**src/rtl/cam_pkg.sv**
```systemverilog
// Shared CAM definitions used by the search engine.
package cam_pkg;

  typedef enum logic [1:0] {IDLE, SCAN, RESP} search_state_t;

endpackage

```
**src/rtl/lutram_search_if.sv**
```systemverilog
// Request/response and LUTRAM read-port bundle for lutram_search.
interface lutram_search_if #(
  parameter int unsigned Depth = 64,
  parameter int unsigned Width = 8
);
  localparam int unsigned AddrW = $clog2(Depth);
  localparam int unsigned CntW  = $clog2(Depth + 1);

  logic             req_valid;
  logic             req_ready;
  logic [Width-1:0] req_key;
  logic [Width-1:0] req_mask;
  logic [AddrW-1:0] ram_addr;
  logic [Width-1:0] ram_rdata;
  logic             resp_valid;
  logic             resp_ready;
  logic             resp_hit;
  logic [AddrW-1:0] resp_addr;
  logic [CntW-1:0]  resp_count;

  // Master issues requests, consumes results and supplies RAM read data.
  modport master (
    output req_valid, req_key, req_mask, resp_ready, ram_rdata,
    input  req_ready, ram_addr, resp_valid, resp_hit, resp_addr, resp_count
  );

  modport slave (
    input  req_valid, req_key, req_mask, resp_ready, ram_rdata,
    output req_ready, ram_addr, resp_valid, resp_hit, resp_addr, resp_count
  );

endinterface

```
**src/rtl/masked_match.sv**
```systemverilog
// Combinational masked compare: bits with mask=0 are don't-care.
module masked_match #(
  parameter int unsigned Width = 8
) (
  input  logic [Width-1:0] data,
  input  logic [Width-1:0] key,
  input  logic [Width-1:0] mask,
  output logic             match
);

  assign match = ((data ^ key) & mask) == '0;

endmodule

```
**src/rtl/lutram_search.sv**
```systemverilog
// Sequential masked search over an external LUTRAM: one address per cycle,
// reports lowest matching address, hit flag and match count.
module lutram_search
  import cam_pkg::*;
#(
  parameter int unsigned Depth = 64,
  parameter int unsigned Width = 8
) (
  input logic            clk,
  input logic            rst,
  lutram_search_if.slave bus
);

  localparam int unsigned AddrW = $clog2(Depth);
  localparam int unsigned CntW  = $clog2(Depth + 1);
  localparam logic [AddrW-1:0] LastAddr = AddrW'(Depth - 1);

  search_state_t    state_q, state_d;
  logic [Width-1:0] key_q, mask_q;
  logic [AddrW-1:0] addr_q, first_q;
  logic             hit_q;
  logic [CntW-1:0]  count_q;
  logic             match;

  masked_match #(
    .Width(Width)
  ) u_match (
    .data  (bus.ram_rdata),
    .key   (key_q),
    .mask  (mask_q),
    .match (match)
  );

  always_ff @(posedge clk) begin
    if (rst) state_q <= IDLE;
    else     state_q <= state_d;
  end

  always_comb begin
    state_d = state_q;
    case (state_q)
      IDLE:    if (bus.req_valid) state_d = SCAN;
      SCAN:    if (addr_q == LastAddr) state_d = RESP;
      RESP:    if (bus.resp_ready) state_d = IDLE;
      default: state_d = IDLE;
    endcase
  end

  // Result registers are cleared on accept and stay put outside SCAN.
  always_ff @(posedge clk) begin
    if (rst) begin
      key_q   <= '0;
      mask_q  <= '0;
      addr_q  <= '0;
      first_q <= '0;
      hit_q   <= 1'b0;
      count_q <= '0;
    end else begin
      case (state_q)
        IDLE: begin
          if (bus.req_valid) begin
            key_q   <= bus.req_key;
            mask_q  <= bus.req_mask;
            addr_q  <= '0;
            first_q <= '0;
            hit_q   <= 1'b0;
            count_q <= '0;
          end
        end
        SCAN: begin
          if (match) begin
            count_q <= count_q + CntW'(1);
            if (!hit_q) begin
              hit_q   <= 1'b1;
              first_q <= addr_q;
            end
          end
          if (addr_q != LastAddr) addr_q <= addr_q + AddrW'(1);
        end
        default: ;
      endcase
    end
  end

  always_comb begin
    bus.req_ready  = 1'b0;
    bus.resp_valid = 1'b0;
    bus.ram_addr   = '0;
    case (state_q)
      IDLE:    bus.req_ready  = !rst;
      SCAN:    bus.ram_addr   = addr_q;
      RESP:    bus.resp_valid = 1'b1;
      default: ;
    endcase
  end

  assign bus.resp_hit   = hit_q;
  assign bus.resp_addr  = first_q;
  assign bus.resp_count = count_q;

endmodule
```
**src/flat_wrapper.sv**
```systemverilog
// flat-port wrapper written by rule: the top's interface ports become plain ports
module lutram_search_flat import cam_pkg::*;
#(
  parameter int unsigned Depth = 64,
  parameter int unsigned Width = 8
)
  (clk, rst, bus_req_valid, bus_req_key, bus_req_mask, bus_resp_ready, bus_ram_rdata, bus_req_ready, bus_ram_addr, bus_resp_valid, bus_resp_hit, bus_resp_addr, bus_resp_count);
  lutram_search_if #(.Depth(Depth), .Width(Width)) bus_i ();
  input logic clk;
  input logic rst;
  input wire logic [$bits(bus_i.req_valid)-1:0] bus_req_valid;
  input wire logic [$bits(bus_i.req_key)-1:0] bus_req_key;
  input wire logic [$bits(bus_i.req_mask)-1:0] bus_req_mask;
  input wire logic [$bits(bus_i.resp_ready)-1:0] bus_resp_ready;
  input wire logic [$bits(bus_i.ram_rdata)-1:0] bus_ram_rdata;
  output wire logic [$bits(bus_i.req_ready)-1:0] bus_req_ready;
  output wire logic [$bits(bus_i.ram_addr)-1:0] bus_ram_addr;
  output wire logic [$bits(bus_i.resp_valid)-1:0] bus_resp_valid;
  output wire logic [$bits(bus_i.resp_hit)-1:0] bus_resp_hit;
  output wire logic [$bits(bus_i.resp_addr)-1:0] bus_resp_addr;
  output wire logic [$bits(bus_i.resp_count)-1:0] bus_resp_count;
  assign bus_i.req_valid = bus_req_valid;
  assign bus_i.req_key = bus_req_key;
  assign bus_i.req_mask = bus_req_mask;
  assign bus_i.resp_ready = bus_resp_ready;
  assign bus_i.ram_rdata = bus_ram_rdata;
  assign bus_req_ready = bus_i.req_ready;
  assign bus_ram_addr = bus_i.ram_addr;
  assign bus_resp_valid = bus_i.resp_valid;
  assign bus_resp_hit = bus_i.resp_hit;
  assign bus_resp_addr = bus_i.resp_addr;
  assign bus_resp_count = bus_i.resp_count;
  lutram_search #(.Depth(Depth), .Width(Width)) u_core (.clk(clk), .rst(rst), .bus(bus_i));
endmodule
```
**config.mk**
```make
export PLATFORM = ihp-sg13g2
export DESIGN_NAME = lutram_search_flat
export DESIGN_NICKNAME = d
export VERILOG_FILES = /design/src/rtl/cam_pkg.sv /design/src/rtl/lutram_search_if.sv /design/src/rtl/masked_match.sv /design/src/rtl/lutram_search.sv /design/src/flat_wrapper.sv
export SDC_FILE = /design/constraint.sdc
export NUM_CORES = 1
export LEC_CHECK = 0
export ABC_CLOCK_PERIOD_IN_PS = 2029
export BUFFER_PORTS_ARGS = -buffer_cell sg13g2_buf_2
export CORE_MARGIN = 20
export CORE_UTILIZATION = 44
export DETAILED_ROUTE_END_ITERATION = 7
export GPL_TIMING_DRIVEN = 0
export PLACE_DENSITY = 0.68
export SYNTH_ARGS = -nofsm -noshare
export SYNTH_HDL_FRONTEND = slang
export SYNTH_SLANG_ARGS = --single-unit
```
**constraint.sdc**
```tcl
create_clock -name clk -period 2.03 [get_ports clk]
set_input_delay 0.3045 -clock clk [delete_from_list [all_inputs] [get_ports clk]]
set_output_delay 0.3045 -clock clk [all_outputs]
set_load 0.02 [all_outputs]
```
# After elaboration in Yosys (flattened, before gate mapping)
# Index checks and enable logic that the tools add are counted.
word_totals:
  ff_bits: 38
  input_bits: 28
  output_inout_bits: 22
  word_cells: 49
classes:
  addsub: 2
  n_eq_ne: 10
  muxes: 19
  bitwise: 2
  reduce_logical: 9
op_table:
  columns: ["op", "count"]
  rows:
  - ["$mux W6", 5]
  - ["$pmux W6 S2", 2]
  - ["$mux W7", 2]
  - ["$pmux W7 S2", 1]
  - ["$reduce_and A3 Y1", 3]
  - ["$and A8 B8 Y8", 1]
  - ["$logic_not A8 Y1", 1]
  - ["$xor A8 B8 Y8", 1]
  - ["$add A7 B1 Y7 const B", 1]
  - ["$add A6 B1 Y6 const B", 1]
  - ["$eq A6 B6 Y1 const B", 1]
  - ["$mux W2", 3]
  - ["$ne A2 B1 Y1 const B", 3]
  - ["$ne A2 B2 Y1 const B", 3]
  - ["$ne A6 B6 Y1 const B", 1]
  - ["$pmux W2 S3", 1]
  - ["$mux W1", 4]
  - ["$reduce_and A4 Y1", 1]
  - ["$eq A2 B1 Y1 const B", 1]
  - ["$eq A2 B2 Y1 const B", 1]
  - ["$logic_not A2 Y1", 1]
  - ["$pmux W1 S2", 1]
  - ["$reduce_and A2 Y1", 1]
  - ["$reduce_bool A2 Y1", 1]
  - ["$logic_not A1 Y1", 1]

# Longest topological paths before layout
# Gate-level depths: netlist of run 1.
logic_depth:
  ltp_word: 5
  mapped_depth: 6
  ltp_nobuf: 5

# Hierarchy
# A second synthesis of run 1 with hierarchy kept.
unflattened:
  cells_unflattened: 217
  hier_area_um2: 3499.8
modules_own_cells:
  columns: ["mod", "n_inst", "cells_each", "area_each_um2", "seq_area_each_um2"]
  rows:
  - ["lutram_search", 1, 204, 3325.8, 1861.6]
  - ["masked_match", 1, 13, 174.0, 0.0]

# Worst setup path before layout of run 1
# OpenSTA, ideal clock, no wires.
synth_path:
  path_type: "input port to flip-flop"
  startpoint: "input bus_ram_rdata[3]"
  endpoint: "register u_core.first_q[0] (netlist: u_core.bus.resp_addr[0])"
  setup_ns: 0.122
  arrival_time_ns: 1.105
  required_time_ns: 1.908
  setup_slack_ns: 0.803
  cell_stages: 5
  n_path_buf: 0
  cell_sequence: "xor2_1 a221oi_1 nand4_1 a21oi_2 mux2_1"
synth_via:
  elab_chain_len: 5
synth_rtl:
  columns: ["item", "line_no", "source"]
  rows:
  - ["from (decl)", "flat_wrapper.sv:15", "input wire logic [$bits(bus_i.ram_rdata)-1:0] bus_ram_rdata;"]
  - ["$xor A8 B8 Y8", "masked_match.sv:11", "assign match = ((data ^ key) & mask) == '0;"]
  - ["$and A8 B8 Y8", "masked_match.sv:11", null]
  - ["$logic_not A8 Y1", "masked_match.sv:11", null]
  - ["$ne A2 B1 Y1 (no line)", null, null]
  - ["$reduce_and A4 Y1 (no line)", null, null]
  - ["to (signal assigned)", "lutram_search.sv:75", "first_q <= addr_q;"]
  - ["to (decl)", "lutram_search.sv:20", "logic [AddrW-1:0] addr_q, first_q;"]
# Every way passes these cells.
# A chain may end at the register's enable or synchronous reset.

# Worst setup path after layout of run 1
layout_path:
  startpoint: "register u_core.state_q[1]"
  endpoint: "register u_core.count_q[5] (netlist: u_core.bus.resp_count[5])"
layout_via:
  elab_chain_len: 3
  elab_cells_between_ends: 7
  cone_classes: "eq/ne: 3; mux: 1; reduce/logical: 3"
layout_rtl:
  columns: ["item", "line_no", "source"]
  rows:
  - ["from (decl)", "lutram_search.sv:18", "search_state_t state_q, state_d;"]
  - ["from (signal assigned)", "lutram_search.sv:36", "else state_q <= state_d;"]
  - ["$eq A2 B1 Y1 or $logic_not A2 Y1 (tied branches)", "lutram_search.sv:59", "case (state_q)"]
  - ["$ne A2 B1 Y1 (no line), or another cell as far along", null, null]
  - ["$reduce_and A3 Y1 (no line)", null, null]
  - ["to (signal assigned)", "lutram_search.sv:72", "count_q <= count_q + CntW'(1);"]
  - ["to (decl)", "lutram_search.sv:22", "logic [CntW-1:0] count_q;"]
# Parallel ways exist; a longest one is shown, timed or not.

==> flow_summary.json, run 1 <==
{
  "taps": 0,
  "syn-mean-instance-area_sq_um": 16.0,
  "routed_wl_um": 7130,
  "initial_core_util": 0.476,
  "portBuffers": 49,
  "grt_pass1_vias": 1739,
  "crit_buf_inv": 2,
  "grt_use_metal2": 0.165,
  "grtUsageTotal": 0.0626,
  "fin_crit_sh": 0.712,
  "cts_tree": "built",
  "antenna_left": 0,
  "rsz0062_at_grt": "no",
  "cts_hold_buffers": 0,
  "root_buffer": "buf_4",
  "cts.clk_slew.worst_paths_ns": 0.04,
  "path_cells": "nand2b_2, a221oi_1, nand4_1, buf_4, buf_1, or3_1, a21oi_1",
  "arrival_ns": 1.54,
  "fin_setup_tns_ns": 0,
  "finalHoldViolations": 0,
  "grt_max_degree": 9,
  "wire_per_inst_um": 21.8,
  "synth_cell_types": 24,
  "start_kind": "flop",
  "cellPowerDensity_nw_per_um2": 341,
  "hp-class": "input pin to flop",
  "overflow": 0,
  "p_total_mw": 1.52,
  "grt_pass1_wl_um": 11100,
  "cts_htree_levels": 3,
  "cap_violations": 0,
  "reg2reg_to": "u_core.bus.resp_count[5]$_SDFFE_PP0P_",
  "holdWs_ns": 0.246,
  "period_minus_slack_ns": 1.45,
  "clkLatencyLatePin_ns": 0.23,
  "dieArea_sq_um": 16800,
  "globalplace.congestion": 0.520,
  "row_count": 22,
  "drt-initial-drc-count": 57,
  "crit_path_max_incr_delay_ns": 0.25,
  "antenna_cells": 0,
  "synth_top_area_cell": "dfrbpq_1",
  "clk_path_buf_depth": 2,
  "io_pins": 50,
  "route.detailed.drc": 0,
  "drv_slew": 0,
  "hold_path_depth": 3,
  "worstPathRequired_ns": 2.13,
  "grt.metal3_usage": 0.0945,
  "n_fill_cell": 430,
  "worst_pin_slew_ns": 0.316,
  "grt_use_metal4": 0,
  "ys_ff_latch": 38,
  "netlist.area_leader.share": 0.527,
  "fmax_ghz": 0.692,
  "synthToLayoutAreaGrowth_pct": 26.3,
  "reg2regPathDepth": 7,
  "cts_resized": 0,
  "synth.area.top_cells": "dfrbpq_1 53%, a21oi_1 8.2%, nand2_1 8.2%, xor2_1 3.7%, mux2_1 3.1%",
  "die_x_um": 130,
  "ys_seq_area_frac": 0.527,
  "multi_input_area_sq_um": 1520,
  "antenna_found_initial": 0,
  "clock_skew_ns": 0.00434,
  "ys.warnings.count": 1,
  "die_y_um": 130,
  "seq_area_sq_um": 1860,
  "numCtsBuffers": 9,
  "r2r_start": "u_core.state_q[1]$_SDFFE_PP0P_",
  "ir_drop_mv": 5.79,
  "dpl.hpwl_um": 5750,
  "vias_per_cell": 5.16,
  "status": "complete, no violations",
  "critical_path.max_fanout": 8,
  "setup_violations": 0,
  "min_to": "u_core.key_q[1]$_SDFFE_PP0P_",
  "critPathSlowestCell": "nand4_1",
  "r2r_slack_ns": 0.58,
  "top_usage_layer": "Metal2",
  "drive_gt1_frac": 0.187,
  "nNetsFinal": 355,
  "netlist_area_sq_um": 3530,
  "crit_family": "simple AND/OR/NAND/NOR gates",
  "num_vias": 1688,
  "leakagePower_nw": 198,
  "cts_setup_buffers": 0,
  "crit_type": "flop to flop",
  "hp-start": "bus_req_key[1]",
  "clock_sinks": 38,
  "max_slew_margin": 0.874,
  "drtPass1Iterations": 4,
  "postSynthCellCount": 220,
  "fp.coreArea_sq_um": 7420,
  "drv_fanout": 0,
  "cp-end-kind": "flop"
}
flip-flops by register name, indices dropped and copies added (netlist names):
register,cells
u_core.key_q,8
u_core.mask_q,8
u_core.bus.resp_count,7
u_core.addr_q,6
u_core.bus.resp_addr,6
u_core.state_q,2
u_core.bus.resp_hit,1
placed cells by master, fill, tap and decap left out, types with 3 or more instances in the layout:
master and n:
and2_1 7, buf_1 20, dfrbpq_1 38, nand2_1 40
or3_1 4, nand3_1 10, buf_4 10, a21oi_1 32
nand2b_1 3, nor2b_1 8, inv_1 12, xor2_1 9
mux2_1 6, buf_2 49, nor3_1 10, a22oi_1 4
tiehi 38, nor2_1 10, o21ai_1 9
power by group:
part	total [mW]	internal (mW)	switching (mW)
registers	1.06	1.04	0.0120
clock network	0.332	0.165	0.166
logic	0.133	0.0540	0.0786
synthesized netlist by cell type:
master	count
nand3b_1	1
a221oi_1	1
and2_1	7
o21ai_1	9
nand2_1	40
tiehi	1
and4_1	2
a21oi_1	32
a22oi_1	4
nand2b_1	3
a21oi_2	1
nand2b_2	1
nand3_1	10
nor2_1	10
buf_1	10
xor2_1	9
dfrbpq_1	38
buf_4	1
nor3_1	10
or3_1	4
nand4_1	2
nor2b_1	8
mux2_1	6
inv_1	10
logic make-up after synthesis:
| kind of cell | Yosys count | synth area share |
|---|---|---|
| other | 1 | 0.00206 |
| AO/OA/AOI/OAI | 47 | 0.126 |
| multiplexers | 6 | 0.0308 |
| flip-flops | 38 | 0.527 |
| XOR/XNOR | 9 | 0.0370 |
| buffers and inverters | 21 | 0.0401 |
| AND/OR/NAND/NOR | 98 | 0.237 |
worst max path at each step:
stage,startpoint,to,slack (ns),depth (start not counted)
floorplan,bus_ram_rdata[3],u_core.bus.resp_addr[0]$_SDFFE_PP0P_,0.80,5
detailed placement,bus_ram_rdata[3],u_core.bus.resp_count[5]$_SDFFE_PP0P_,0.45,8
CTS,u_core.state_q[1]$_SDFFE_PP0P_,u_core.bus.resp_count[5]$_SDFFE_PP0P_,0.58,7
global route,u_core.state_q[1]$_SDFFE_PP0P_,u_core.bus.resp_count[5]$_SDFFE_PP0P_,0.47,7
global placement,bus_ram_rdata[3],u_core.bus.resp_addr[4]$_SDFFE_PP0P_,0.56,6
finish,u_core.state_q[1]$_SDFFE_PP0P_,u_core.bus.resp_count[5]$_SDFFE_PP0P_,0.58,7
per-layer routing:
metal	up-vias	share of wire	wire, um
Metal1	947	-	-
Metal2	727	0.56	4020
Metal3	14	0.42	3030
Metal4	0	0.011	79
Metal5	-	0	0
per-stage QoR:
step	cell area, sq um	setup slack [ns]	utilization	std cells
3_5_place_dp	4320	0.449	0.581	316
5_1_grt	4460	0.465	0.600	327
2_1_floorplan	3800	0.803	-	257
6_report	4460	0.585	0.600	327
4_1_cts	4460	0.577	0.600	327
3_3_place_gp	4240	0.558	0.572	306
worst min-delay path: stages:
cell     delay (ns)
buf_2          0.06
nand2_1        0.03
a21oi_1        0.04
layout make-up:
cell class,count,area share
Buffer,11,0.0195
Clock buffer,9,0.0293
Clock inverter,2,0.00244
Inverter,10,0.0122
Multi-Input combinational cell,160,0.341
Sequential cell,38,0.418
Tie cell,38,0.0619
Timing Repair Buffer,59,0.116
(Power assumes the default switching activity.)
==> run 2: changes to the inputs <==
--- a/config.mk
+++ b/config.mk
@@ -5,13 +5,14 @@
 export SDC_FILE = /design/constraint.sdc
 export NUM_CORES = 1
 export LEC_CHECK = 0
-export ABC_CLOCK_PERIOD_IN_PS = 2029
+export ABC_AREA = 1
+export ABC_CLOCK_PERIOD_IN_PS = 1300
 export BUFFER_PORTS_ARGS = -buffer_cell sg13g2_buf_2
 export CORE_MARGIN = 20
 export CORE_UTILIZATION = 44
 export DETAILED_ROUTE_END_ITERATION = 7
 export GPL_TIMING_DRIVEN = 0
-export PLACE_DENSITY = 0.68
+export PLACE_DENSITY = 0.71
 export SYNTH_ARGS = -nofsm -noshare
 export SYNTH_HDL_FRONTEND = slang
 export SYNTH_SLANG_ARGS = --single-unit
==> constraint.sdc (replaced) <==
create_clock -name clk -period 1.3 [get_ports clk]
set_input_delay 0.195 -clock clk [delete_from_list [all_inputs] [get_ports clk]]
set_output_delay 0.195 -clock clk [all_outputs]
set_load 0.02 [all_outputs]
==> flow_summary.json, run 2 <==
{
  "status": "complete, no violations",
  "dieArea_sq_um": 17000,
  "vias_per_cell": 4.89,
  "row_count": 23,
  "endpoint": "u_core.bus.resp_count[6]$_SDFFE_PP0P_",
  "netlist.area_leader.share": 0.519,
  "route.detailed.drc": 0,
  "synth.area.top_cells": "dfrbpq_1 52%, a21oi_1 7.8%, nand2_1 6.1%, o21ai_1 6.1%, inv_1 5.3%",
  "overflow": 0,
  "routed_wl_um": 7130,
  "cts.clk_slew.worst_paths_ns": 0.04,
  "clock_skew_ns": 0.00403,
  "fin_setup_tns_ns": 0,
  "grt_use_metal2": 0.154,
  "critPathLaunch": "u_core.bus.resp_count[0]$_SDFFE_PP0P_",
  "die_y_um": 130,
  "synth_compound_area_frac": 0.147,
  "fin_crit_sh": 0.920,
  "mostFrequentLayoutCells": "54 x buf_2, 38 x tiehi, 37 x dfrbpq_1",
  "rsz0062_at_grt": "no",
  "drv_fanout": 0,
  "p_total_mw": 2.51,
  "max_slew_margin": 0.920,
  "numCtsBuffers": 9,
  "portBuffers": 48,
  "ys.flop_type": "dfrbpq_1",
  "cts_hold_buffers": 0,
  "cellPowerDensity_nw_per_um2": 547,
  "initial_core_util": 0.460,
  "synth_mux_area_frac": 0,
  "drt-initial-drc-count": 97,
  "antenna_left": 0,
  "leakagePower_nw": 215,
  "worstPathRequired_ns": 1.40,
  "synthToLayoutAreaGrowth_pct": 28.0,
  "ys.warnings.count": 1,
  "arrival_ns": 1.30,
  "clk_path_buf_depth": 2,
  "top_usage_layer": "Metal2",
  "grt_max_degree": 9,
  "clkLatencyLatePin_ns": 0.23,
  "fin_ws_ns": 0.104,
  "hold_path_depth": 2,
  "start_kind": "flop",
  "ys_ff_latch": 38,
  "cap_violations": 0,
  "drive_gt1_frac": 0.254,
  "root_buffer": "buf_4",
  "crit_type": "flop to flop",
  "antenna_cells": 0,
  "nNetsFinal": 386,
  "finalHoldViolations": 0,
  "fin_util": 0.589,
  "num_vias": 1749,
  "drv_slew": 0,
  "synth_comb_area_leader": "simple AND/OR/NAND/NOR gates",
  "globalplace.congestion": 0.515,
  "synth_top_area_cell": "dfrbpq_1",
  "grt_use_metal4": 0,
  "dp_slack_ns": -0.131,
  "holdWs_ns": 0.110,
  "synth_simple_gate_area_share": 0.249,
  "reg2regPathDepth": 8,
  "synth_cell_types": 24,
  "hp-class": "input pin to flop",
  "netlist_area_sq_um": 3590,
  "r2r_slack_ns": 0.10,
  "grtUsageTotal": 0.0585,
  "synthXorXnorAreaFrac": 0.00809,
  "wire_per_inst_um": 19.9,
  "clock_sinks": 38,
  "ir_drop_mv": 4.58,
  "postSynthCellCount": 244,
  "worst_pin_slew_ns": 0.201,
  "syn-mean-instance-area_sq_um": 14.7,
  "critical_path.max_fanout": 5,
  "fp.coreArea_sq_um": 7800,
  "dpl.hpwl_um": 5690,
  "grt_pass1_vias": 1823,
  "grt.metal3_usage": 0.0889,
  "r2r_start": "u_core.bus.resp_count[0]$_SDFFE_PP0P_",
  "io_pins": 50,
  "synth_most_common_cell": "dfrbpq_1",
  "cp-end-kind": "flop",
  "ys_seq_area_frac": 0.519,
  "synth_common_cells": "38 x dfrbpq_1, 35 x inv_1, 31 x a21oi_1",
  "cts_htree_levels": 3,
  "grt_pass1_wl_um": 11000,
  "die_x_um": 130,
  "setup_violations": 0,
  "final_common_cell": "buf_2",
  "taps": 0,
  "reg2reg_to": "u_core.bus.resp_count[6]$_SDFFE_PP0P_",
  "fmax_ghz": 0.836,
  "drtPass1Iterations": 4,
  "cts_tree": "built",
  "antenna_found_initial": 0,
  "period_minus_slack_ns": 1.20
}
-- run 2: changes by cell type after synthesis, moves of 6 or more --
cell and change:
mux2_1 -6, and2_1 -7, nor2_1 +8, nor2b_1 -6, xor2_1 -8, o21ai_1 +15, nand2b_1 +7, nand2_1 -10
inv_1 +25, nand2_2 +6, nor2b_2 +6
-- run 2: repair_timing --
item,CTS,global route
endpoints found under the setup margin,17,22
resized for setup,3,7
pin swaps,0,5
endpoints found under the hold margin,0,0
setup buffers,0,9
-- run 2: worst min path at each step --
stage	to	startpoint
after floorplan	u_core.mask_q[0]$_SDFFE_PP0P_	u_core.mask_q[0]$_SDFFE_PP0P_
after global placement	u_core.key_q[2]$_SDFFE_PP0P_	u_core.key_q[2]$_SDFFE_PP0P_
after detailed placement	u_core.mask_q[4]$_SDFFE_PP0P_	u_core.mask_q[4]$_SDFFE_PP0P_
after CTS	u_core.bus.resp_count[6]$_SDFFE_PP0P_	rst
after global routing	u_core.bus.resp_count[6]$_SDFFE_PP0P_	rst
final	u_core.bus.resp_count[6]$_SDFFE_PP0P_	rst
-- run 2: worst max-delay path, stage by stage (launching register included) --
cell,delay [ns]
dfrbpq_1,0.23
nand2_1,0.12
nor2_1,0.15
nand2_2,0.10
nor2_1,0.13
nand2_1,0.12
xnor2_1,0.09
nand2_1,0.06
a21oi_1,0.08
-- run 2: where the power goes --
group | internal, mW | switching (mW) | total (mW)
registers | 1.67 | 0.0266 | 1.69
clock network | 0.258 | 0.264 | 0.522
logic | 0.133 | 0.168 | 0.300
total | 2.06 | 0.458 | 2.51
-- run 2: metal layers --
metal   vias to the layer above  wire [um]
Metal3                       19       3070
Metal5                        -          0
Metal2                      733       4010
Metal1                      997          -
Metal4                        0         55
-- run 2: through the flow --
| step | cells | cell area [sq um] |
|---|---|---|
| 2_1_floorplan | 281 | 3860 |
| 3_3_place_gp | 329 | 4290 |
| 3_5_place_dp | 338 | 4360 |
| 4_1_cts | 349 | 4510 |
| 5_1_grt | 358 | 4590 |
| 6_report | 358 | 4590 |
-- run 2: cells by family (layout without fill, tap and decap cells) --
logic type      count (synthesis)  after routing
compound gates                 57             57
xor+xnor                        2              2
buf+inv                        45            122
flops                          38             38
other cells                     1             38
simple gates                  101            101
-- run 2: final cells by class --
class | instances | area, sq um
Clock buffer | 9 | 131
Buffer | 7 | 54.4
Clock inverter | 2 | 10.9
Tie cell | 38 | 276
Multi-Input combinational cell | 160 | 1460
Fill cell | 459 | 3210
Inverter | 38 | 218
Sequential cell | 38 | 1860
Timing Repair Buffer | 66 | 581
==> run 3: changes to the inputs <==
--- a/config.mk
+++ b/config.mk
@@ -11,7 +11,7 @@
 export CORE_MARGIN = 20
 export CORE_UTILIZATION = 44
 export DETAILED_ROUTE_END_ITERATION = 7
-export GPL_TIMING_DRIVEN = 0
+export MAX_ROUTING_LAYER = Metal4
 export PLACE_DENSITY = 0.71
 export SYNTH_ARGS = -nofsm -noshare
 export SYNTH_HDL_FRONTEND = slang
==> flow_summary.json, run 3 (synthesized netlist as in run 2, its figures left out) <==
{
  "grtUsageTotal": 0.0779,
  "cts_tree": "built",
  "clkLatencyLatePin_ns": 0.22,
  "setup_violations": 0,
  "fin_ws_ns": 0.138,
  "antenna_cells": 0,
  "fin_crit_sh": 0.894,
  "drv_slew": 0,
  "worst_pin_slew_ns": 0.165,
  "route.detailed.drc": 0,
  "finalHoldViolations": 0,
  "drv_fanout": 0,
  "numCtsBuffers": 9,
  "fmax_ghz": 0.860,
  "taps": 0,
  "dieArea_sq_um": 17000,
  "grt_pass1_vias": 1850,
  "routed.top_layer": "Metal4",
  "antenna_left": 0,
  "fin_setup_tns_ns": 0,
  "critical_path.max_fanout": 7,
  "n_fill_cell": 478,
  "metal2_length_um": 3810,
  "grt_pass1_wl_um": 10800,
  "row_count": 23,
  "final_common_cell": "buf_2",
  "rsz0062_at_grt": "no",
  "dp_slack_ns": 0.146,
  "dpl.hpwl_um": 5500,
  "io_pins": 50,
  "antenna_found_initial": 0,
  "worstPathRequired_ns": 1.41,
  "seq_area_sq_um": 1860,
  "cellPowerDensity_nw_per_um2": 555,
  "p_total_mw": 2.49,
  "max_slew_margin": 0.934,
  "cp-end-kind": "flop",
  "drt-initial-drc-count": 83,
  "cts_hold_buffers": 0,
  "die_x_um": 130,
  "metal4_length_um": 15,
  "period_minus_slack_ns": 1.16,
  "synthToLayoutAreaGrowth_pct": 25.1,
  "ir_drop_mv": 7.02,
  "portBuffers": 49,
  "clk_path_buf_depth": 2,
  "drive_gt1_frac": 0.246,
  "grt_max_degree": 9,
  "cts_htree_levels": 3,
  "arrival_ns": 1.27,
  "vias_per_cell": 5.01,
  "cts.clk_slew.worst_paths_ns": 0.04,
  "fin_cells": 346,
  "status": "complete, no violations",
  "place_inst": 335,
  "hp-class": "input pin to flop",
  "crit_type": "flop to flop",
  "initial_core_util": 0.460,
  "clock_skew_ns": 0.00454,
  "multi_input_area_sq_um": 1460,
  "die_y_um": 130,
  "cap_violations": 0,
  "routed_wl_um": 6690,
  "leakagePower_nw": 218,
  "cts_setup_buffers": 0,
  "crit_path_max_incr_delay_ns": 0.24,
  "num_vias": 1735,
  "mostFrequentLayoutCells": "51 x buf_2, 38 x dfrbpq_1, 38 x tiehi",
  "start_kind": "flop",
  "fp.coreArea_sq_um": 7800,
  "clock_sinks": 38,
  "critPathSlowestCell": "dfrbpq_1",
  "path_cells": "nand2_2, nor2_2, inv_1, nor3_2, a21oi_2, nor2_2, inv_1, a21oi_1, nor3_1",
  "overflow": 0,
  "root_buffer": "buf_4",
  "metal3_length_um": 2870,
  "drtPass1Iterations": 4,
  "globalplace.congestion": 0.648,
  "wire_per_inst_um": 19.3,
  "nNetsFinal": 374
}
[run 3: changes by cell type in the layout (fill, tap and decap cells not counted)]
cell,change
buf_1,-8
buf_2,-3
buf_4,-1
dfrbpq_1,+1
dfrbpq_2,-1
nand2_1,+1
nand2_2,-1
nor2_1,-1
nor2_2,+1
nor2b_1,+1
nor2b_2,-1
[run 3: through the flow]
step / utilization / instance area, sq um / hold WS (ns)
global route: 0.575 / 4490 / 0.123
global placement: 0.556 / 4340 / 0.286
floorplan: - / 3860 / 0.269
CTS: 0.574 / 4480 / 0.128
finish: 0.575 / 4490 / 0.137
detailed placement: 0.556 / 4340 / 0.289
[run 3: critical path: cells and delay by family, from the launching register on]
family	cells	cell delay, ns
and+or+nand+nor	5	0.47
DFF	1	0.24
AOI/OAI and AO/OA	2	0.19
buffers and inverters	2	0.14
[run 3: path summary, 6_finish.rpt]
kind / from / end / slack [ns] / depth (start not counted)
worst max-delay path: u_core.addr_q[0]$_SDFFE_PP0P_ / u_core.addr_q[1]$_SDFFE_PP0P_ / 0.14 / 9
worst min-delay path: bus_req_mask[5] / u_core.mask_q[5]$_SDFFE_PP0P_ / 0.14 / 3
worst max register to register: u_core.addr_q[0]$_SDFFE_PP0P_ / u_core.addr_q[1]$_SDFFE_PP0P_ / 0.14 / 9
worst min register to register: u_core.mask_q[2]$_SDFFE_PP0P_ / u_core.mask_q[2]$_SDFFE_PP0P_ / 0.30 / 2
[run 3: layout make-up]
cell class / count / area share
flip-flops and latches: 38 / 0.415
inverters: 38 / 0.0485
tie cells: 38 / 0.0614
multi-input cells: 160 / 0.325
clock inverters: 2 / 0.00243
clock buffers: 9 / 0.0291
repair buffers: 61 / 0.119
[run 3: what timing repair did]
action | 4_1_cts | 5_1_grt
resized for setup | 0 | 3
endpoints found under the setup margin | 0 | 2
endpoints found under the hold margin | 0 | 0
[run 3: per-layer routing]
| metal | vias to the layer above | GRT usage |
|---|---|---|
| Metal5 | - | - |
| Metal4 | 0 | 0 |
| Metal3 | 6 | 0.0863 |
| Metal2 | 749 | 0.144 |
| Metal1 | 980 | - |
[run 3: power by group]
part / internal (mW) / total, mW / switching, mW
logic: 0.119 / 0.276 / 0.157
clock network: 0.258 / 0.525 / 0.267
registers: 1.66 / 1.69 / 0.0272
total: 2.04 / 2.49 / 0.451
